**config.mk**
```make
export PLATFORM = asap7
export DESIGN_NAME = mc_control_fsm_flat
export DESIGN_NICKNAME = d
export VERILOG_FILES = /design/src/rtl/mc_control_fsm_pkg.sv /design/src/rtl/mc_control_fsm_if.sv /design/src/rtl/mc_control_fsm_mem_wait_timer.sv /design/src/rtl/mc_control_fsm.sv /design/src/flat_wrapper.sv
export SDC_FILE = /design/constraint.sdc
export NUM_CORES = 1
export LEC_CHECK = 0
export ABC_CLOCK_PERIOD_IN_PS = 425
export BUFFER_PORTS_ARGS = -buffer_cell BUFx2_ASAP7_75t_R
export CAP_MARGIN = 0
export CORE_MARGIN = 2
export CORE_UTILIZATION = 40
export CORNER = TC
export DETAILED_ROUTE_END_ITERATION = 12
export GPL_TIMING_DRIVEN = 0
export PLACE_DENSITY_LB_ADDON = 0.12
export SYNTH_ARGS = -nofsm -noshare
export SYNTH_HDL_FRONTEND = slang
export SYNTH_SLANG_ARGS = --single-unit
export TNS_END_PERCENT = 100
```
**constraint.sdc**
```tcl
# times in ps, capacitances in fF
create_clock -name clk -period 425 [get_ports clk]
set_input_delay 0 -clock clk [delete_from_list [all_inputs] [get_ports clk]]
set_output_delay 0 -clock clk [all_outputs]
set_load 2 [all_outputs]
```
**src/rtl/mc_control_fsm_pkg.sv**
```systemverilog
`default_nettype none
// ============================================================================
// Module   : ctrl_pkg
// Purpose  : State, opcode and datapath-select encodings shared by the
//            multicycle control FSM, its wait timer and its bus interface.
// Revision : 1.0 - initial release
// ============================================================================
package ctrl_pkg;

  // Debug-visible state encoding (state_o carries these values).
  typedef enum logic [3:0] {
    S_FETCH    = 4'd0,
    S_DECODE   = 4'd1,
    S_MEMADR   = 4'd2,
    S_MEMRD    = 4'd3,
    S_MEMWB    = 4'd4,
    S_MEMWR    = 4'd5,
    S_EXEC_R   = 4'd6,
    S_EXEC_I   = 4'd7,
    S_ALUWB    = 4'd8,
    S_BRANCH   = 4'd9,
    S_JALR_ADR = 4'd10,
    S_JUMP_WB  = 4'd11,
    S_UPPER    = 4'd12,
    S_TRAP     = 4'd13
  } state_e;

  // RV32I major opcodes (instruction[6:0]).
  localparam logic [6:0] OP_R      = 7'b0110011;
  localparam logic [6:0] OP_I      = 7'b0010011;
  localparam logic [6:0] OP_LOAD   = 7'b0000011;
  localparam logic [6:0] OP_STORE  = 7'b0100011;
  localparam logic [6:0] OP_BRANCH = 7'b1100011;
  localparam logic [6:0] OP_JAL    = 7'b1101111;
  localparam logic [6:0] OP_JALR   = 7'b1100111;
  localparam logic [6:0] OP_LUI    = 7'b0110111;
  localparam logic [6:0] OP_AUIPC  = 7'b0010111;

  // Write-back source.
  localparam logic [1:0] MTR_ALUOUT = 2'b00;
  localparam logic [1:0] MTR_MDR    = 2'b01;
  localparam logic [1:0] MTR_PC     = 2'b10;

  // ALU operand A.
  localparam logic [1:0] SRCA_PC     = 2'b00;
  localparam logic [1:0] SRCA_RS1    = 2'b01;
  localparam logic [1:0] SRCA_OLDPC  = 2'b10;
  localparam logic [1:0] SRCA_ZERO   = 2'b11;

  // ALU operand B.
  localparam logic [1:0] SRCB_RS2  = 2'b00;
  localparam logic [1:0] SRCB_FOUR = 2'b01;
  localparam logic [1:0] SRCB_IMM  = 2'b10;

  // PC source.
  localparam logic [1:0] PCSRC_ALU    = 2'b00;
  localparam logic [1:0] PCSRC_ALUOUT = 2'b01;

  // ALU operation class.
  localparam logic [1:0] ALU_ADD    = 2'b00;
  localparam logic [1:0] ALU_BRANCH = 2'b01;
  localparam logic [1:0] ALU_RFUNCT = 2'b10;
  localparam logic [1:0] ALU_IFUNCT = 2'b11;

  // Trap cause.
  localparam logic [1:0] CAUSE_NONE    = 2'b00;
  localparam logic [1:0] CAUSE_ILLEGAL = 2'b01;
  localparam logic [1:0] CAUSE_TIMEOUT = 2'b10;

  // Moore control word for one state.
  typedef struct packed {
    logic       pc_write;
    logic       pc_write_cond;
    logic       reg_write;
    logic       mem_read;
    logic       mem_write;
    logic       ir_write;
    logic       iord;
    logic [1:0] memto_reg;
    logic [1:0] alu_src_a;
    logic [1:0] alu_src_b;
    logic [1:0] pc_source;
    logic [1:0] alu_op;
    logic       trap;
  } ctrl_t;

  // Control word asserted while in state s. FETCH carries pc_write/ir_write
  // unconditionally here; the top gates them with mem_ready.
  function automatic ctrl_t decode_ctrl(input state_e s, input logic is_lui);
    ctrl_t c;
    c = '0;
    case (s)
      S_FETCH: begin
        c.mem_read  = 1'b1;
        c.pc_write  = 1'b1;
        c.ir_write  = 1'b1;
        c.alu_src_a = SRCA_PC;
        c.alu_src_b = SRCB_FOUR;
        c.alu_op    = ALU_ADD;
        c.pc_source = PCSRC_ALU;
      end
      S_DECODE: begin
        c.alu_src_a = SRCA_OLDPC;
        c.alu_src_b = SRCB_IMM;
        c.alu_op    = ALU_ADD;
      end
      S_MEMADR, S_JALR_ADR: begin
        c.alu_src_a = SRCA_RS1;
        c.alu_src_b = SRCB_IMM;
        c.alu_op    = ALU_ADD;
      end
      S_MEMRD: begin
        c.mem_read = 1'b1;
        c.iord     = 1'b1;
      end
      S_MEMWB: begin
        c.reg_write = 1'b1;
        c.memto_reg = MTR_MDR;
      end
      S_MEMWR: begin
        c.mem_write = 1'b1;
        c.iord      = 1'b1;
      end
      S_EXEC_R: begin
        c.alu_src_a = SRCA_RS1;
        c.alu_src_b = SRCB_RS2;
        c.alu_op    = ALU_RFUNCT;
      end
      S_EXEC_I: begin
        c.alu_src_a = SRCA_RS1;
        c.alu_src_b = SRCB_IMM;
        c.alu_op    = ALU_IFUNCT;
      end
      S_ALUWB: begin
        c.reg_write = 1'b1;
        c.memto_reg = MTR_ALUOUT;
      end
      S_BRANCH: begin
        c.alu_src_a     = SRCA_RS1;
        c.alu_src_b     = SRCB_RS2;
        c.alu_op        = ALU_BRANCH;
        c.pc_write_cond = 1'b1;
        c.pc_source     = PCSRC_ALUOUT;
      end
      S_JUMP_WB: begin
        c.pc_write  = 1'b1;
        c.pc_source = PCSRC_ALUOUT;
        c.reg_write = 1'b1;
        c.memto_reg = MTR_PC;
      end
      S_UPPER: begin
        c.alu_src_a = is_lui ? SRCA_ZERO : SRCA_OLDPC;
        c.alu_src_b = SRCB_IMM;
        c.alu_op    = ALU_ADD;
      end
      S_TRAP: c.trap = 1'b1;
      default: c = '0;
    endcase
    return c;
  endfunction

endpackage
`default_nettype wire

```
**src/rtl/mc_control_fsm_if.sv**
```systemverilog
`default_nettype none
// ============================================================================
// Module   : mc_control_fsm_if
// Purpose  : Instruction/memory-handshake inputs and datapath control outputs
//            of the multicycle control FSM.
// Revision : 1.0 - initial release
// ============================================================================
interface mc_control_fsm_if;

  logic [31:0] instruction;
  logic        mem_ready;
  logic        pc_write;
  logic        pc_write_cond;
  logic        reg_write;
  logic        mem_read;
  logic        mem_write;
  logic        ir_write;
  logic        iord;
  logic [1:0]  memto_reg;
  logic [1:0]  alu_src_a;
  logic [1:0]  alu_src_b;
  logic [1:0]  pc_source;
  logic [1:0]  alu_op;
  logic        trap;
  logic [1:0]  trap_cause;
  logic [3:0]  state_o;

  // Controller side.
  modport master (
    input  instruction, mem_ready,
    output pc_write, pc_write_cond, reg_write, mem_read, mem_write,
           ir_write, iord, memto_reg, alu_src_a, alu_src_b, pc_source,
           alu_op, trap, trap_cause, state_o
  );

  // Datapath / memory side.
  modport slave (
    output instruction, mem_ready,
    input  pc_write, pc_write_cond, reg_write, mem_read, mem_write,
           ir_write, iord, memto_reg, alu_src_a, alu_src_b, pc_source,
           alu_op, trap, trap_cause, state_o
  );

endinterface
`default_nettype wire

```
**src/rtl/mc_control_fsm_mem_wait_timer.sv**
```systemverilog
`default_nettype none
// ============================================================================
// Module   : mem_wait_timer
// Purpose  : Counts consecutive memory wait cycles and flags the cycle in
//            which the count reaches MEM_TIMEOUT with mem_ready still low.
// Revision : 1.0 - initial release
// ============================================================================
module mem_wait_timer #(
  parameter int MEM_TIMEOUT = 15
) (
  input  logic clk,
  input  logic rst,
  input  logic wait_state,   // FSM is in FETCH, MEMRD or MEMWR
  input  logic mem_ready,
  output logic timeout
);

  localparam int CNT_W = ($clog2(MEM_TIMEOUT + 1) > 1) ? $clog2(MEM_TIMEOUT + 1) : 1;
  localparam logic [CNT_W-1:0] CNT_MAX = {CNT_W{1'b1}};

  logic [CNT_W-1:0] cnt_d, cnt_q;
  logic             waiting;

  assign waiting = wait_state & ~mem_ready;

  // Count while stalled; any completed transfer or non-wait state clears,
  // so each wait state is entered with a zero count.
  always_comb begin
    cnt_d = '0;
    if (waiting) begin
      cnt_d = (cnt_q == CNT_MAX) ? cnt_q : cnt_q + 1'b1;
    end
  end

  // Wait-cycle counter register.
  always_ff @(posedge clk or posedge rst) begin
    if (rst) begin
      cnt_q <= '0;
    end else begin
      cnt_q <= cnt_d;
    end
  end

  // This cycle would be wait number MEM_TIMEOUT: trap instead of waiting on.
  if (MEM_TIMEOUT == 0) begin : g_no_timeout
    assign timeout = 1'b0;
  end else begin : g_timeout
    localparam logic [CNT_W-1:0] LIMIT = CNT_W'(MEM_TIMEOUT - 1);
    assign timeout = waiting & (cnt_q == LIMIT);
  end

endmodule
`default_nettype wire

```
**src/rtl/mc_control_fsm.sv**
```systemverilog
`default_nettype none
// ============================================================================
// Module   : mc_control_fsm
// Purpose  : Multicycle RV32I control FSM with mem_ready handshake, memory
//            wait timeout, illegal-opcode trap and optional LUI/AUIPC.
// Revision : 1.0 - initial release
// ============================================================================
module mc_control_fsm
  import ctrl_pkg::*;
#(
  parameter int MEM_TIMEOUT  = 15,
  parameter bit ENABLE_UPPER = 1'b1
) (
  input  logic               clk,
  input  logic               rst,
  mc_control_fsm_if.master   bus
);

  state_e     state_d, state_q;
  logic [1:0] cause_d, cause_q;
  ctrl_t      ctrl_d, ctrl_q;
  ctrl_t      ctrl_out;
  logic [6:0] opcode;
  logic       wait_state;
  logic       timeout;

  assign opcode     = bus.instruction[6:0];
  assign wait_state = (state_q == S_FETCH) || (state_q == S_MEMRD) || (state_q == S_MEMWR);

  mem_wait_timer #(
    .MEM_TIMEOUT (MEM_TIMEOUT)
  ) u_mem_wait_timer (
    .clk        (clk),
    .rst        (rst),
    .wait_state (wait_state),
    .mem_ready  (bus.mem_ready),
    .timeout    (timeout)
  );

  // Next-state and trap-cause selection; mem_ready wins over timeout.
  always_comb begin
    state_d = state_q;
    cause_d = cause_q;
    case (state_q)
      S_FETCH: begin
        if (bus.mem_ready) begin
          state_d = S_DECODE;
        end else if (timeout) begin
          state_d = S_TRAP;
          cause_d = CAUSE_TIMEOUT;
        end
      end
      S_DECODE: begin
        case (opcode)
          OP_R:               state_d = S_EXEC_R;
          OP_I:               state_d = S_EXEC_I;
          OP_LOAD, OP_STORE:  state_d = S_MEMADR;
          OP_BRANCH:          state_d = S_BRANCH;
          OP_JAL:             state_d = S_JUMP_WB;
          OP_JALR:            state_d = S_JALR_ADR;
          OP_LUI, OP_AUIPC: begin
            if (ENABLE_UPPER) begin
              state_d = S_UPPER;
            end else begin
              state_d = S_TRAP;
              cause_d = CAUSE_ILLEGAL;
            end
          end
          default: begin
            state_d = S_TRAP;
            cause_d = CAUSE_ILLEGAL;
          end
        endcase
      end
      S_MEMADR: state_d = (opcode == OP_STORE) ? S_MEMWR : S_MEMRD;
      S_MEMRD: begin
        if (bus.mem_ready) begin
          state_d = S_MEMWB;
        end else if (timeout) begin
          state_d = S_TRAP;
          cause_d = CAUSE_TIMEOUT;
        end
      end
      S_MEMWB: state_d = S_FETCH;
      S_MEMWR: begin
        if (bus.mem_ready) begin
          state_d = S_FETCH;
        end else if (timeout) begin
          state_d = S_TRAP;
          cause_d = CAUSE_TIMEOUT;
        end
      end
      S_EXEC_R, S_EXEC_I, S_UPPER: state_d = S_ALUWB;
      S_ALUWB, S_BRANCH, S_JUMP_WB: state_d = S_FETCH;
      S_JALR_ADR: state_d = S_JUMP_WB;
      S_TRAP:     state_d = S_TRAP;
      default:    state_d = S_FETCH;
    endcase
    // IR is stable for the whole instruction, so LUI vs AUIPC can be
    // resolved one cycle early for the registered control word.
    ctrl_d = decode_ctrl(state_d, opcode == OP_LUI);
  end

  // State, trap cause and the registered Moore control word.
  always_ff @(posedge clk or posedge rst) begin
    if (rst) begin
      state_q <= S_FETCH;
      cause_q <= CAUSE_NONE;
      ctrl_q  <= decode_ctrl(S_FETCH, 1'b0);
    end else begin
      state_q <= state_d;
      cause_q <= cause_d;
      ctrl_q  <= ctrl_d;
    end
  end

  // Final outputs: FETCH strobes wait for mem_ready, reset forces all low.
  always_comb begin
    ctrl_out = ctrl_q;
    if ((state_q == S_FETCH) && !bus.mem_ready) begin
      ctrl_out.pc_write = 1'b0;
      ctrl_out.ir_write = 1'b0;
    end
    if (rst) begin
      ctrl_out = '0;
    end
  end

  assign bus.pc_write      = ctrl_out.pc_write;
  assign bus.pc_write_cond = ctrl_out.pc_write_cond;
  assign bus.reg_write     = ctrl_out.reg_write;
  assign bus.mem_read      = ctrl_out.mem_read;
  assign bus.mem_write     = ctrl_out.mem_write;
  assign bus.ir_write      = ctrl_out.ir_write;
  assign bus.iord          = ctrl_out.iord;
  assign bus.memto_reg     = ctrl_out.memto_reg;
  assign bus.alu_src_a     = ctrl_out.alu_src_a;
  assign bus.alu_src_b     = ctrl_out.alu_src_b;
  assign bus.pc_source     = ctrl_out.pc_source;
  assign bus.alu_op        = ctrl_out.alu_op;
  assign bus.trap          = ctrl_out.trap;
  assign bus.trap_cause    = rst ? CAUSE_NONE : cause_q;
  assign bus.state_o       = rst ? 4'd0 : state_q;

endmodule
`default_nettype wire
```
**src/flat_wrapper.sv**
```systemverilog
// flat-port wrapper written by rule: the top's interface ports become plain ports
module mc_control_fsm_flat import ctrl_pkg::*;
#(
  parameter int MEM_TIMEOUT  = 15,
  parameter bit ENABLE_UPPER = 1'b1
)
  (clk, rst, bus_instruction, bus_mem_ready, bus_pc_write, bus_pc_write_cond, bus_reg_write, bus_mem_read, bus_mem_write, bus_ir_write, bus_iord, bus_memto_reg, bus_alu_src_a, bus_alu_src_b, bus_pc_source, bus_alu_op, bus_trap, bus_trap_cause, bus_state_o);
  mc_control_fsm_if bus_i ();
  input  logic clk;
  input  logic rst;
  input wire logic [$bits(bus_i.instruction)-1:0] bus_instruction;
  input wire logic [$bits(bus_i.mem_ready)-1:0] bus_mem_ready;
  output wire logic [$bits(bus_i.pc_write)-1:0] bus_pc_write;
  output wire logic [$bits(bus_i.pc_write_cond)-1:0] bus_pc_write_cond;
  output wire logic [$bits(bus_i.reg_write)-1:0] bus_reg_write;
  output wire logic [$bits(bus_i.mem_read)-1:0] bus_mem_read;
  output wire logic [$bits(bus_i.mem_write)-1:0] bus_mem_write;
  output wire logic [$bits(bus_i.ir_write)-1:0] bus_ir_write;
  output wire logic [$bits(bus_i.iord)-1:0] bus_iord;
  output wire logic [$bits(bus_i.memto_reg)-1:0] bus_memto_reg;
  output wire logic [$bits(bus_i.alu_src_a)-1:0] bus_alu_src_a;
  output wire logic [$bits(bus_i.alu_src_b)-1:0] bus_alu_src_b;
  output wire logic [$bits(bus_i.pc_source)-1:0] bus_pc_source;
  output wire logic [$bits(bus_i.alu_op)-1:0] bus_alu_op;
  output wire logic [$bits(bus_i.trap)-1:0] bus_trap;
  output wire logic [$bits(bus_i.trap_cause)-1:0] bus_trap_cause;
  output wire logic [$bits(bus_i.state_o)-1:0] bus_state_o;
  assign bus_i.instruction = bus_instruction;
  assign bus_i.mem_ready = bus_mem_ready;
  assign bus_pc_write = bus_i.pc_write;
  assign bus_pc_write_cond = bus_i.pc_write_cond;
  assign bus_reg_write = bus_i.reg_write;
  assign bus_mem_read = bus_i.mem_read;
  assign bus_mem_write = bus_i.mem_write;
  assign bus_ir_write = bus_i.ir_write;
  assign bus_iord = bus_i.iord;
  assign bus_memto_reg = bus_i.memto_reg;
  assign bus_alu_src_a = bus_i.alu_src_a;
  assign bus_alu_src_b = bus_i.alu_src_b;
  assign bus_pc_source = bus_i.pc_source;
  assign bus_alu_op = bus_i.alu_op;
  assign bus_trap = bus_i.trap;
  assign bus_trap_cause = bus_i.trap_cause;
  assign bus_state_o = bus_i.state_o;
  mc_control_fsm #(.MEM_TIMEOUT(MEM_TIMEOUT), .ENABLE_UPPER(ENABLE_UPPER)) u_core (.clk(clk), .rst(rst), .bus(bus_i));
endmodule
```
**asap7_excerpts/config.mk**
```make
# Excerpt of asap7/config.mk
# The design's config.mk overrides what is set with ?=.
export DONT_USE_CELLS          = *x1p*_ASAP7* *xp*_ASAP7*
export DONT_USE_CELLS          += SDF* ICG*
export PLACE_DENSITY ?= 0.60
export MIN_ROUTING_LAYER       ?= M2
export MIN_CLK_ROUTING_LAYER   ?= M4
export MAX_ROUTING_LAYER       ?= M7
```
**asap7_excerpts/tech.lef**
```lef
# Excerpt of asap7/lef/asap7_tech_1x_201209.lef
LAYER M1
  TYPE ROUTING ;
  DIRECTION VERTICAL ;
  PITCH 0.036 ;
  WIDTH 0.018 ;
END M1
LAYER M2
  TYPE ROUTING ;
  DIRECTION HORIZONTAL ;
  WIDTH 0.018 ;
  PITCH 0.045 0.036 ;
END M2
LAYER M3
  TYPE ROUTING ;
  DIRECTION VERTICAL ;
  PITCH 0.036 ;
  WIDTH 0.018 ;
END M3
LAYER M4
  TYPE ROUTING ;
  DIRECTION HORIZONTAL ;
  PITCH 0.048 ;
  WIDTH 0.024 ;
END M4
LAYER M5
  TYPE ROUTING ;
  DIRECTION VERTICAL ;
  PITCH 0.048 ;
  WIDTH 0.024 ;
END M5
LAYER M6
  TYPE ROUTING ;
  DIRECTION HORIZONTAL ;
  PITCH 0.064 ;
  WIDTH 0.032 ;
END M6
LAYER M7
  TYPE ROUTING ;
  DIRECTION VERTICAL ;
  PITCH 0.064 ;
  WIDTH 0.032 ;
  TYPE ROUTING ;
  DIRECTION VERTICAL ;
END M7
# Excerpt of asap7/lef/asap7sc7p5t_28_R_1x_220121a.lef
SITE asap7sc7p5t
  CLASS CORE ;
  SIZE 0.054 BY 0.270 ;
END asap7sc7p5t
```
**asap7_excerpts/setRC.tcl**
```tcl
# Excerpt of asap7/setRC.tcl
# kohm/um and fF/um, for estimates until the routed wires are extracted.
set_layer_rc -layer M2 -resistance 4.62311E-02 -capacitance 1.84542E-01
set_layer_rc -layer M3 -resistance 3.63251E-02 -capacitance 1.53955E-01
set_layer_rc -layer M4 -resistance 2.03083E-02 -capacitance 1.89434E-01
set_layer_rc -layer M5 -resistance 1.93005E-02 -capacitance 1.71593E-01
set_layer_rc -layer M6 -resistance 1.18619E-02 -capacitance 1.76146E-01
set_layer_rc -layer M7 -resistance 1.25311E-02 -capacitance 1.47030E-01
set_wire_rc -signal -resistance 3.23151E-02 -capacitance 1.73323E-01
set_wire_rc -clock -resistance 5.13971E-02 -capacitance 1.44549E-01
```
**asap7_excerpts/cells.lib**
```liberty
/* An excerpt, not the whole library; the values are those that the flow read. Cells: for some kinds
   of gate, the type with the most instances after synthesis of run 1. It also covers part of the
   worst setup path after synthesis of run 1. Some of that path's arcs have their delay table, with
   only the index points near the path's slews and loads. Of an arc's conditions, only those that
   set its delay on the path are kept. Units and nominal conditions, the same in each file, are
   given once. Other cells, attributes and tables are omitted. */
/* asap7/lib/NLDM/asap7sc7p5t_AO_RVT_TT_nldm_211120.lib.gz */
library (asap7sc7p5t_AO_RVT_TT_nldm_211120) {
  delay_model : table_lookup;
  capacitive_load_unit (1,ff);
  leakage_power_unit : "1pW";
  time_unit : "1ps";
  voltage_unit : "1V";
  nom_temperature : 25;
  nom_voltage : 0.7;
  operating_conditions (PVT_0P7V_25C) {
    process : 1;
    temperature : 25;
    voltage : 0.7;
  }
  lu_table_template (delay_template_7x7_x1) {
    variable_1 : input_net_transition;
    variable_2 : total_output_net_capacitance;
  }
  cell (AOI211x1_ASAP7_75t_R) {
    area : 0.17496;
    pin (Y) {
      direction : output;
      function : "(!A1 * !B * !C) + (!A2 * !B * !C)";
      timing () {
        related_pin : "C";
        timing_sense : negative_unate;
        timing_type : combinational;
        when : "(!A1 * A2 * !B)";
        cell_rise (delay_template_7x7_x1) {
          index_1 ("10, 20, 40, 80");
          index_2 ("1.44, 2.88, 5.76");
          values ( \
            "17.7843, 26.2581, 42.9843", \
            "20.7176, 29.0592, 45.8509", \
            "26.1883, 35.379, 52.1181", \
            "33.3653, 45.5311, 64.6842" \
          );
        }
      }
    }
    pin (A1) {
      direction : input;
      capacitance : 0.821352;
      rise_capacitance : 0.813361;
      fall_capacitance : 0.821352;
    }
    pin (A2) {
      direction : input;
      capacitance : 0.905058;
      rise_capacitance : 0.889274;
      fall_capacitance : 0.905058;
    }
    pin (B) {
      direction : input;
      capacitance : 0.880672;
      rise_capacitance : 0.866963;
      fall_capacitance : 0.880672;
    }
    pin (C) {
      direction : input;
      capacitance : 0.96419;
      rise_capacitance : 0.96419;
      fall_capacitance : 0.96351;
    }
  }
}
/* asap7/lib/NLDM/asap7sc7p5t_INVBUF_RVT_TT_nldm_220122.lib.gz */
library (asap7sc7p5t_INVBUF_RVT_TT_nldm_211120) {
  lu_table_template (delay_template_7x7_x1) {
    variable_1 : input_net_transition;
    variable_2 : total_output_net_capacitance;
  }
  cell (BUFx3_ASAP7_75t_R) {
    area : 0.08748;
    pin (Y) {
      direction : output;
      function : "A";
      timing () {
        related_pin : "A";
        timing_sense : positive_unate;
        timing_type : combinational;
        cell_rise (delay_template_7x7_x1) {
          index_1 ("20, 40");
          index_2 ("5.76, 11.52, 23.04");
          values ( \
            "26.961, 34.7612, 50.1283", \
            "32.3295, 40.228, 55.5787" \
          );
        }
      }
    }
    pin (A) {
      direction : input;
      capacitance : 0.62959;
      rise_capacitance : 0.62959;
      fall_capacitance : 0.629566;
    }
  }
  cell (INVx1_ASAP7_75t_R) {
    area : 0.04374;
    leakage_power () {
      value : 51.1588;
    }
    pin (Y) {
      direction : output;
      function : "!A";
      timing () {
        related_pin : "A";
        timing_sense : negative_unate;
        timing_type : combinational;
        cell_fall (delay_template_7x7_x1) {
          index_1 ("10, 20, 40");
          index_2 ("2.88, 5.76");
          values ( \
            "14.8368, 24.1492", \
            "18.4017, 27.697", \
            "24.5832, 35.049" \
          );
        }
      }
    }
    pin (A) {
      direction : input;
      capacitance : 0.619928;
      rise_capacitance : 0.619928;
      fall_capacitance : 0.619647;
    }
  }
}
/* asap7/lib/NLDM/asap7sc7p5t_OA_RVT_TT_nldm_211120.lib.gz */
library (asap7sc7p5t_OA_RVT_TT_nldm_211120) {
  lu_table_template (delay_template_7x7_x1) {
    variable_1 : input_net_transition;
    variable_2 : total_output_net_capacitance;
  }
  cell (OAI22x1_ASAP7_75t_R) {
    area : 0.1458;
    pin (Y) {
      direction : output;
      function : "(!A1 * !A2) + (!B1 * !B2)";
      timing () {
        related_pin : "B2";
        timing_sense : negative_unate;
        timing_type : combinational;
        when : "(A1 * A2 * !B1)";
        cell_rise (delay_template_7x7_x1) {
          index_1 ("10, 20, 40");
          index_2 ("0.72, 1.44, 2.88");
          values ( \
            "13.6319, 16.5151, 22.1972", \
            "16.9102, 19.8147, 25.4412", \
            "22.0089, 25.7344, 32.175" \
          );
        }
      }
    }
    pin (A1) {
      direction : input;
      capacitance : 1.07027;
      rise_capacitance : 1.05422;
      fall_capacitance : 1.07027;
    }
    pin (A2) {
      direction : input;
      capacitance : 1.2082;
      rise_capacitance : 1.2082;
      fall_capacitance : 1.20629;
    }
    pin (B1) {
      direction : input;
      capacitance : 0.978748;
      rise_capacitance : 0.977069;
      fall_capacitance : 0.978748;
    }
    pin (B2) {
      direction : input;
      capacitance : 1.12179;
      rise_capacitance : 1.12179;
      fall_capacitance : 1.1063;
    }
  }
}
/* asap7/lib/NLDM/asap7sc7p5t_SEQ_RVT_TT_nldm_220123.lib */
library (asap7sc7p5t_SEQ_RVT_TT_nldm_220123) {
  lu_table_template (delay_template_7x7) {
    variable_1 : input_net_transition;
    variable_2 : total_output_net_capacitance;
  }
  cell (DFFASRHQNx1_ASAP7_75t_R) {
    area : 0.37908;
    leakage_power () {
      value : 288.555;
    }
    pin (QN) {
      direction : output;
      function : "IQN";
      timing () {
        related_pin : "CLK";
        timing_sense : non_unate;
        timing_type : rising_edge;
        cell_rise (delay_template_7x7) {
          index_1 ("5, 10, 20");
          index_2 ("1.44, 2.88, 5.76");
          values ( \
            "56.4726, 65.0016, 79.1087", \
            "58.1956, 66.7304, 80.8384", \
            "61.5683, 70.0939, 84.197" \
          );
        }
      }
    }
    pin (CLK) {
      direction : input;
      capacitance : 0.462899;
      rise_capacitance : 0.462899;
      fall_capacitance : 0.461096;
    }
    pin (D) {
      direction : input;
      capacitance : 0.561679;
      rise_capacitance : 0.561679;
      fall_capacitance : 0.558755;
    }
    pin (RESETN) {
      direction : input;
      capacitance : 0.73979;
      rise_capacitance : 0.73979;
      fall_capacitance : 0.737324;
    }
    pin (SETN) {
      direction : input;
      capacitance : 1.07945;
      rise_capacitance : 1.07724;
      fall_capacitance : 1.07945;
    }
    ff (IQN,IQNN) {
      clear : "!SETN";
      clocked_on : "CLK";
      next_state : "!D";
      preset : "!RESETN";
    }
  }
}
/* asap7/lib/NLDM/asap7sc7p5t_SIMPLE_RVT_TT_nldm_211120.lib.gz */
library (asap7sc7p5t_SIMPLE_RVT_TT_nldm_211120) {
  lu_table_template (delay_template_7x7_x1) {
    variable_1 : input_net_transition;
    variable_2 : total_output_net_capacitance;
  }
  cell (AND3x1_ASAP7_75t_R) {
    area : 0.08748;
    leakage_power () {
      value : 100.76;
    }
    pin (Y) {
      direction : output;
      function : "(A * B * C)";
    }
    pin (A) {
      direction : input;
      capacitance : 0.589755;
      rise_capacitance : 0.589102;
      fall_capacitance : 0.589755;
    }
    pin (B) {
      direction : input;
      capacitance : 0.553015;
      rise_capacitance : 0.553015;
      fall_capacitance : 0.541101;
    }
    pin (C) {
      direction : input;
      capacitance : 0.55229;
      rise_capacitance : 0.55229;
      fall_capacitance : 0.539277;
    }
  }
  cell (NOR2x1_ASAP7_75t_R) {
    area : 0.08748;
    leakage_power () {
      value : 82.0628;
    }
    pin (Y) {
      direction : output;
      function : "(!A * !B)";
    }
    pin (A) {
      direction : input;
      capacitance : 1.00136;
      rise_capacitance : 0.963743;
      fall_capacitance : 1.00136;
    }
    pin (B) {
      direction : input;
      capacitance : 1.01718;
      rise_capacitance : 1.01718;
      fall_capacitance : 1.01471;
    }
  }
  cell (NOR3x1_ASAP7_75t_R) {
    area : 0.16038;
    pin (Y) {
      direction : output;
      function : "(!A * !B * !C)";
      timing () {
        related_pin : "C";
        timing_sense : negative_unate;
        timing_type : combinational;
        cell_fall (delay_template_7x7_x1) {
          index_1 ("20, 40");
          index_2 ("0.72, 1.44, 2.88, 5.76");
          values ( \
            "16.862, 19.4781, 24.4035, 34.028", \
            "22.7289, 25.9402, 31.5475, 41.219" \
          );
        }
      }
    }
    pin (A) {
      direction : input;
      capacitance : 1.31584;
      rise_capacitance : 1.31584;
      fall_capacitance : 1.31276;
    }
    pin (B) {
      direction : input;
      capacitance : 1.27821;
      rise_capacitance : 1.22697;
      fall_capacitance : 1.27821;
    }
    pin (C) {
      direction : input;
      capacitance : 1.2352;
      rise_capacitance : 1.17855;
      fall_capacitance : 1.2352;
    }
  }
  cell (OR3x1_ASAP7_75t_R) {
    area : 0.08748;
    leakage_power () {
      value : 98.7865;
    }
    pin (Y) {
      direction : output;
      function : "(A) + (B) + (C)";
    }
    pin (A) {
      direction : input;
      capacitance : 0.591509;
      rise_capacitance : 0.591509;
      fall_capacitance : 0.589412;
    }
    pin (B) {
      direction : input;
      capacitance : 0.553062;
      rise_capacitance : 0.541743;
      fall_capacitance : 0.553062;
    }
    pin (C) {
      direction : input;
      capacitance : 0.553348;
      rise_capacitance : 0.540973;
      fall_capacitance : 0.553348;
    }
  }
  cell (OR4x1_ASAP7_75t_R) {
    area : 0.10206;
    pin (Y) {
      direction : output;
      function : "(A) + (B) + (C) + (D)";
      timing () {
        related_pin : "D";
        timing_sense : positive_unate;
        timing_type : combinational;
        cell_fall (delay_template_7x7_x1) {
          index_1 ("10, 20, 40, 80");
          index_2 ("2.88, 5.76");
          values ( \
            "48.3407, 59.393", \
            "50.2253, 61.2706", \
            "53.5922, 64.6341", \
            "58.8766, 70.0989" \
          );
        }
      }
    }
    pin (A) {
      direction : input;
      capacitance : 0.596175;
      rise_capacitance : 0.596175;
      fall_capacitance : 0.592498;
    }
    pin (B) {
      direction : input;
      capacitance : 0.551855;
      rise_capacitance : 0.541074;
      fall_capacitance : 0.551855;
    }
    pin (C) {
      direction : input;
      capacitance : 0.547777;
      rise_capacitance : 0.537029;
      fall_capacitance : 0.547777;
    }
    pin (D) {
      direction : input;
      capacitance : 0.567232;
      rise_capacitance : 0.554792;
      fall_capacitance : 0.567232;
    }
  }
}
```
# Cells and area after synthesis of run 1, for the excerpt's cell types
synth_cell_usage:
  columns: ["lib_cell", "n", "total_area_um2"]
  rows:
  - ["NOR2x1", 27, 2.362]
  - ["DFFASRHQNx1", 26, 9.856]
  - ["AND3x1", 15, 1.312]
  - ["INVx1", 12, 0.525]
  - ["OR3x1", 11, 0.962]
  - ["NOR3x1", 5, 0.802]
  - ["OR4x1", 5, 0.510]
  - ["AOI211x1", 3, 0.525]
  - ["BUFx3", 3, 0.262]
  - ["OAI22x1", 1, 0.146]
  - ["types not in the excerpt (27)", 76, 8.121]
  - ["all cells", 184, 25.384]

# Cell delays on the worst setup path before layout of run 1
# Ideal clock, no wire load.
synth_launch:
  path_kind: "flip-flop to flip-flop"
  launch_clk_at_ps: 0.0
synth_arcs:
  columns: ["lib_cell", "pins", "edges", "input_slew_ps", "fanout", "output_load_fF", "cell_delay_ps", "out_arrival_ps"]
  rows:
  - ["DFFASRHQNx1", "CLK->QN", "rise->rise", 0.0, 2, 1.62, 55.8, 55.8]
  - ["BUFx3", "A->Y", "rise->rise", 27.9, 10, 6.31, 29.8, 85.6]
  - ["INVx1", "A->Y", "rise->fall", 22.9, 6, 3.17, 20.2, 105.9]
  - ["OR4x1", "D->Y", "fall->fall", 25.4, 4, 3.36, 53.0, 158.8]
  - ["AOI211x1", "C->Y", "fall->rise", 31.8, 2, 1.73, 25.7, 184.6]
  - ["NOR3x1", "C->Y", "rise->fall", 35.6, 3, 1.46, 24.6, 209.2]
  - ["BUFx2", "A->Y", "fall->fall", 25.2, 10, 8.14, 37.8, 246.9]
  - ["AO221x1", "B2->Y", "fall->fall", 31.6, 1, 1.11, 36.9, 283.8]
  - ["OAI22x1", "B2->Y", "fall->rise", 15.0, 1, 0.56, 14.6, 298.5]
synth_path_end:
  t_arrival_ps: 298.5
  t_required_ps: 397.6
  slack_ps: 99.1

==> results.yml, run 1 <==
status:
  status: "finished, final reports clean"
yosys:
  netlist_area_um2: 25.4
  async_reset_ff_frac: 1.00
  ys_seq_area_frac: 0.388
  synth_compound_area_frac: 0.168
  yosys-top-cells-count: "NOR2x1 (27), DFFASRHQNx1 (26), AND3x1 (15)"
  synth_comb_area_leader: "simple AND/OR/NAND/NOR gates"
  ys.flop_type: "DFFASRHQNx1"
  ys_warn_count: 1
  synthAdderAreaFrac: 0
  yosys.area_share.simple: 0.361
  synth_cell_types: 37
  yosysTopAreaCell: "DFFASRHQNx1"
  synthTopCellsByArea: "DFFASRHQNx1 (39%), NOR2x1 (9.3%), AND3x1 (5.2%), OR3x1 (3.8%), AND4x1 (3.2%)"
  ys_ff_latch: 26
  postSynthCellCount: 184
  avgSynthCellArea_um2: 0.138
  synth_top_area_frac: 0.388
  yosysMostFrequentCell: "NOR2x1"
  yosys.area_share.xor_xnor: 0.00632
setup_path:
  reg2regPathDepth: 8
  timing.rr.end: "u_core.ctrl_q[7]"
  critPathRequiredTime_ps: 461
  r2r_slack_ps: 60
  end_kind: "register"
  worst_setup_path_start_kind: "register"
  path_max_fanout: 10
  cp-startpoint: "u_core.state_q[3]"
  worstPathArrival_ps: 401
  cp_slowest_stage_delay_ps: 72
  crit_end: "u_core.ctrl_q[7]"
  crit_chain: "BUFx3 > INVx1 > OR5x1 > AO21x1 > OA21x2 > INVx3 > AND5x1 > OR3x1"
  path_class: "register to register"
  cpMaxStageDelayCell: "DFFASRHQNx1"
  reg2reg_from: "u_core.state_q[3]"
floorplanning:
  fp-row-count: 28
  chipWidth_um: 12.0
  core-area_um2: 59.6
  dieArea_um2: 143
  start_util: 0.426
  die_y_um: 12.0
  io_pins: 59
placement:
  gp_congestion: 0.543
  pre_cts_ws_ps: 69.3
  hpwlAfterDp_um: 418
  portBuffers: 31
  placed_cells: 296
layout:
  drive_above_1_share: 0.317
  area_delta_synth_final_pct: 22.2
  multiInputGateArea_um2: 13.6
  seqCellArea_um2: 9.86
  fillers: 342
  fin_cells: 305
  n_antenna_cell: 0
  nNetsFinal: 285
drt:
  firstDrtPassIters: 2
  viasPerCell: 6.15
  wl_per_cell_um: 1.70
  drt-initial-drc-count: 24
  wl_m4_um: 48
  dr_wl_m3_um: 235
  drc: 0
  m2_length_um: 221
  vias: 1876
  routed_wl_um: 519
  ant_nets: 0
grt:
  grt_use_m2: 0.111
  grt_pass1_vias: 1615
  use_m4: 0.0146
  globalRoutem3Util: 0.0790
  grt_max_degree: 27
  grt_pass1_wl_um: 812
  busiest_layer: "M2"
  grt_use_total: 0.0437
  overflow: 0
timing:
  fin_ws_ps: 60.2
  finalMaxSlewViolations: 0
  slew_headroom: 0.283
  setup_viol: 0
  finalHoldViolCount: 0
  max_freq_ghz: 2.74
  period_share: 0.858
  period_minus_slack_ps: 365
  hold_slack_ps: 5.13
  setup_tns_ps: 0
  worst_slew_pin_slew_ps: 229
  rsz0062_at_grt: "false"
  finClkSkew_ps: 5.12
clocking:
  clockBufferDepth: 2
  clk_latency_ps: 51
  cts_tree: "built"
  htreeDepth: 1
  cts_buffers: 3
  cts.reportedPaths.clkPinSlew_ps: 46
  cts_root_buffer: "BUFx2"
  clock_sinks: 26
  ctsResizeCount: 0
power:
  cellPowerDensity_nw_per_um2: 10700
  ir_drop_uv: 2790
  power.leakage_nw: 21.6
min_path:
  worstHoldPathType: "input pin to register"
  min_path_cells: 4
flow_run:
  cap_violations: 0
routing by layer:
| layer | vias to the layer above | part of all wire |
|---|---|---|
| M7 | - | 0 |
| M6 | 0 | 0 |
| M5 | 0 | 0.027 |
| M4 | 13 | 0.092 |
| M3 | 86 | 0.45 |
| M2 | 1026 | 0.43 |
| M1 | 751 | - |
layout make-up:
class | count | share of cell area
Tap cell | 56 | 0.0526
Multi-Input combinational cell | 129 | 0.438
Tie cell | 27 | 0.0381
Clock buffer | 3 | 0.00705
Sequential cell | 26 | 0.318
Inverter | 15 | 0.0249
Timing Repair Buffer | 36 | 0.0846
Clock inverter | 1 | 0.00235
Buffer | 12 | 0.0343
where the power goes:
part           total [mW]  leakage (nW)  switching [mW]  internal, mW
combinational       0.209          17.4           0.115        0.0938
sequential         0.0916          3.97         0.00863        0.0830
clock              0.0306         0.281          0.0222       0.00839
total               0.331          21.6           0.146         0.185
worst max-delay path: cells and delay by family (launching register included):
family / cells / cell delay (ps)
AO/OA/AOI/OAI: 2 / 74
flip-flops: 1 / 72
AND/OR/NAND/NOR: 3 / 128
buffers and inverters: 3 / 72
cell families (layout without fill, tap and decap cells):
group | Yosys count | in the layout
XOR/XNOR | 1 | 1
flip-flops | 26 | 26
buffers and inverters | 27 | 67
AND/OR/NAND/NOR | 95 | 95
other | 2 | 27
AO/OA/AOI/OAI | 33 | 33
how the worst min path moves through the flow:
| stage | startpoint | to |
|---|---|---|
| 2_1_floorplan | bus_mem_ready | u_core.ctrl_q[9] |
| 3_3_place_gp | bus_mem_ready | u_core.ctrl_q[9] |
| 3_5_place_dp | bus_mem_ready | u_core.ctrl_q[9] |
| 4_1_cts | bus_mem_ready | u_core.u_mem_wait_timer.cnt_q[3] |
| 5_1_grt | bus_mem_ready | u_core.u_mem_wait_timer.cnt_q[3] |
| 6_report | bus_mem_ready | u_core.u_mem_wait_timer.cnt_q[3] |
flip-flops by register name, summed over array words and instances (netlist names):
| register | cells |
|---|---|
| u_core.ctrl_q | 16 |
| u_core.state_q | 4 |
| u_core.u_mem_wait_timer.cnt_q | 4 |
| u_core.cause_q | 2 |
placed cells by master, fill, tap and decap left out, drive strengths merged:
cell type,n
AOI221,1
INV,16
AO211,3
NOR2,27
XOR2,1
AO221,1
OR4,5
OAI21,2
AND4,9
TIEHI,26
AND5,3
AO32,1
AO21,8
OR5,2
BUF,51
OAI22,1
DFFASRHQN,26
OR3,11
OA211,3
TIELO,1
NAND3,1
OA21,6
AOI211,3
AOI22,2
OR2,3
AOI21,2
AND3,15
NOR3,5
AND2,6
NAND2,8
repair_timing:
item                                    CTS  global route
setup buffers                             0             0
hold endpoints to repair                  4             0
endpoints found under the setup margin    0             0
hold buffers                              5             0
stage by stage:
stage / cell area, µm² / power (mW) / utilization
after floorplan: 26.5 / 0.271 / -
after global placement: 30.4 / 0.303 / 0.510
after detailed placement: 30.4 / 0.303 / 0.510
after CTS: 31.0 / 0.333 / 0.521
after global routing: 31.0 / 0.345 / 0.521
final: 31.0 / 0.331 / 0.521
(Power assumes the default switching activity.)
==> run 2: changes to the inputs <==
Settings changed: PLACE_DENSITY from default to 0.63, PLACE_DENSITY_LB_ADDON 0.12 to default.
==> run 2 against run 1 <==
The flow now finishes with violations (hold timing). Cell count down 0.66%. Register-to-register slack better by 4 ps. Maximum frequency up 1.1%. Worst hold slack worse by 5.9 ps. Critical endpoint unchanged.
==> results.yml, run 2 (synthesized netlist as in run 1, its figures left out) <==
power:
  cellPowerDensity_nw_per_um2: 10900
  swShare: 0.429
  clkPwrFrac: 0.109
  p_seq_frac: 0.272
  power.leakage_nw: 21.6
  ir_drop_uv: 2340
  intPower_mw: 0.192
  p_comb_frac: 0.619
  power.switching_mw: 0.145
timing:
  worst_slew_pin_slew_ps: 227
  finalMaxSlewViolations: 0
  setup_viol: 0
  rsz0062_at_grt: "false"
  period_share: 0.849
  finalHoldViolCount: 1
  period_minus_slack_ps: 361
  slew_headroom: 0.291
  max_freq_ghz: 2.77
  setup_tns_ps: 0
  finClkSkew_ps: 4.96
  hold_slack_ps: -0.781
grt:
  overflow: 0
  grt_pass1_wl_um: 798
  grt_use_total: 0.0426
  grt_max_degree: 27
  grt_pass1_vias: 1715
layout:
  n_antenna_cell: 0
  final_common_cell: "BUFx2"
  fin_area_um2: 31.0
  area_delta_synth_final_pct: 22.1
  multiInputGateArea_um2: 13.6
  reg.largest.list: "u_core.ctrl_q x16, u_core.state_q x4, u_core.u_mem_wait_timer.cnt_q x4"
  seqCellArea_um2: 9.86
  drive_above_1_share: 0.312
  final_cell_mix: "BUFx2 (44), NOR2x1 (27), DFFASRHQNx1 (26), TIEHIx1 (26), AND3x1 (15)"
  nNetsFinal: 283
  top_register: "u_core.ctrl_q"
  largest_reg_flops: 16
  fillers: 322
drt:
  wl_m4_um: 48
  routed_wl_um: 498
  firstDrtPassIters: 3
  ant_nets: 0
  dr_wl_m3_um: 228
  drt-initial-drc-count: 69
  viasPerCell: 6.16
  drc: 0
  wl_per_cell_um: 1.64
  m2_length_um: 205
  vias: 1866
status:
  violations: "hold timing"
  status: "complete, but fails checks"
setup_path:
  path_max_fanout: 10
  worstPathArrival_ps: 395
  end_kind: "register"
  path_class: "register to register"
  timing.rr.end: "u_core.ctrl_q[7]"
  critPathRequiredTime_ps: 460
  worst_setup_path_start_kind: "register"
  reg2regPathDepth: 8
  r2r_slack_ps: 64
  reg2reg_from: "u_core.state_q[3]"
placement:
  postPlaceCellArea_um2: 30.4
  portBuffers: 31
  gp_congestion: 0.540
  hpwlAfterDp_um: 407
min_path:
  worstHoldStart: "bus_instruction[4]"
  min_path_cells: 4
  hold_end: "u_core.cause_q[1]"
  worstHoldPathType: "input pin to register"
floorplanning:
  dieArea_um2: 143
  start_util: 0.426
  die_y_um: 12.0
  fp-row-count: 28
  core-area_um2: 59.6
  io_pins: 59
  chipWidth_um: 12.0
clocking:
  cts_root_buffer: "BUFx2"
  clk_latency_ps: 51
  cts.reportedPaths.clkPinSlew_ps: 43
  clock_sinks: 26
  cts_buffers: 3
  cts_tree: "built"
  clockBufferDepth: 2
  htreeDepth: 1
flow_run:
  cap_violations: 0
[run 2: worst max-delay path by stage]
| stage | from | endpoint | slack (ps) | cells past startpoint |
|---|---|---|---|---|
| 6_report | u_core.state_q[3] | u_core.ctrl_q[7] | 64 | 8 |
| 5_1_grt | u_core.state_q[3] | u_core.ctrl_q[7] | 57 | 8 |
| 4_1_cts | u_core.state_q[3] | u_core.ctrl_q[7] | 68 | 8 |
| 3_5_place_dp | u_core.state_q[3] | u_core.ctrl_q[7] | 74 | 8 |
| 3_3_place_gp | u_core.state_q[3] | u_core.ctrl_q[7] | 75 | 8 |
| 2_1_floorplan | u_core.state_q[3] | u_core.ctrl_q[6] | 99 | 8 |
[run 2: per-layer routing]
layer  GRT usage  up-vias  share of wire
M7             0        -              0
M5        0.0135        0          0.032
M2        0.0970     1028           0.41
M4        0.0143       14          0.096
M3        0.0829       77           0.46
M6             0        0              0
M1             -      747              -
[run 2: area by class of cell]
type                       instances  area share
clock buffer                       4      0.0127
sequential                        26       0.318
inverter                          15      0.0249
timing repair buffer              34      0.0800
buffer                            12      0.0344
tap                               56      0.0527
multi-input combinational        129       0.439
tie                               27      0.0381
[run 2: repair_timing]
| item | 4_1_cts | 5_1_grt |
|---|---|---|
| hold buffers | 3 | 0 |
| resized for setup | 0 | 0 |
| hold endpoints to repair | 3 | 0 |
| setup buffers | 0 | 0 |
[run 2: power by group through the flow]
stage / combinational (mW) / clock (mW) / sequential, mW
after floorplan: 0.178 / 0 / 0.0932
after global placement: 0.207 / 0 / 0.0939
after detailed placement: 0.208 / 0 / 0.0938
after CTS: 0.209 / 0.0370 / 0.0916
after global routing: 0.218 / 0.0382 / 0.0926
final: 0.208 / 0.0366 / 0.0915
[run 2: critical path: stages (launching register included)]
cell and delay [ps]:
DFFASRHQNx1 69, BUFx3 31, INVx1 24, OR5x1 66, AO21x1 42, OA21x2 31
INVx3 16, AND5x1 42, OR3x1 19
[run 2: metrics by stage]
stage / instances / util / setup WS (ps) / power, mW
6_report: 303 / 0.520 / 64.1 / 0.336
5_1_grt: 303 / 0.520 / 57.5 / 0.349
4_1_cts: 303 / 0.520 / 68.2 / 0.337
3_5_place_dp: 296 / 0.510 / 74.5 / 0.302
3_3_place_gp: 296 / 0.510 / 74.6 / 0.301
2_1_floorplan: 209 / - / 99.1 / 0.271
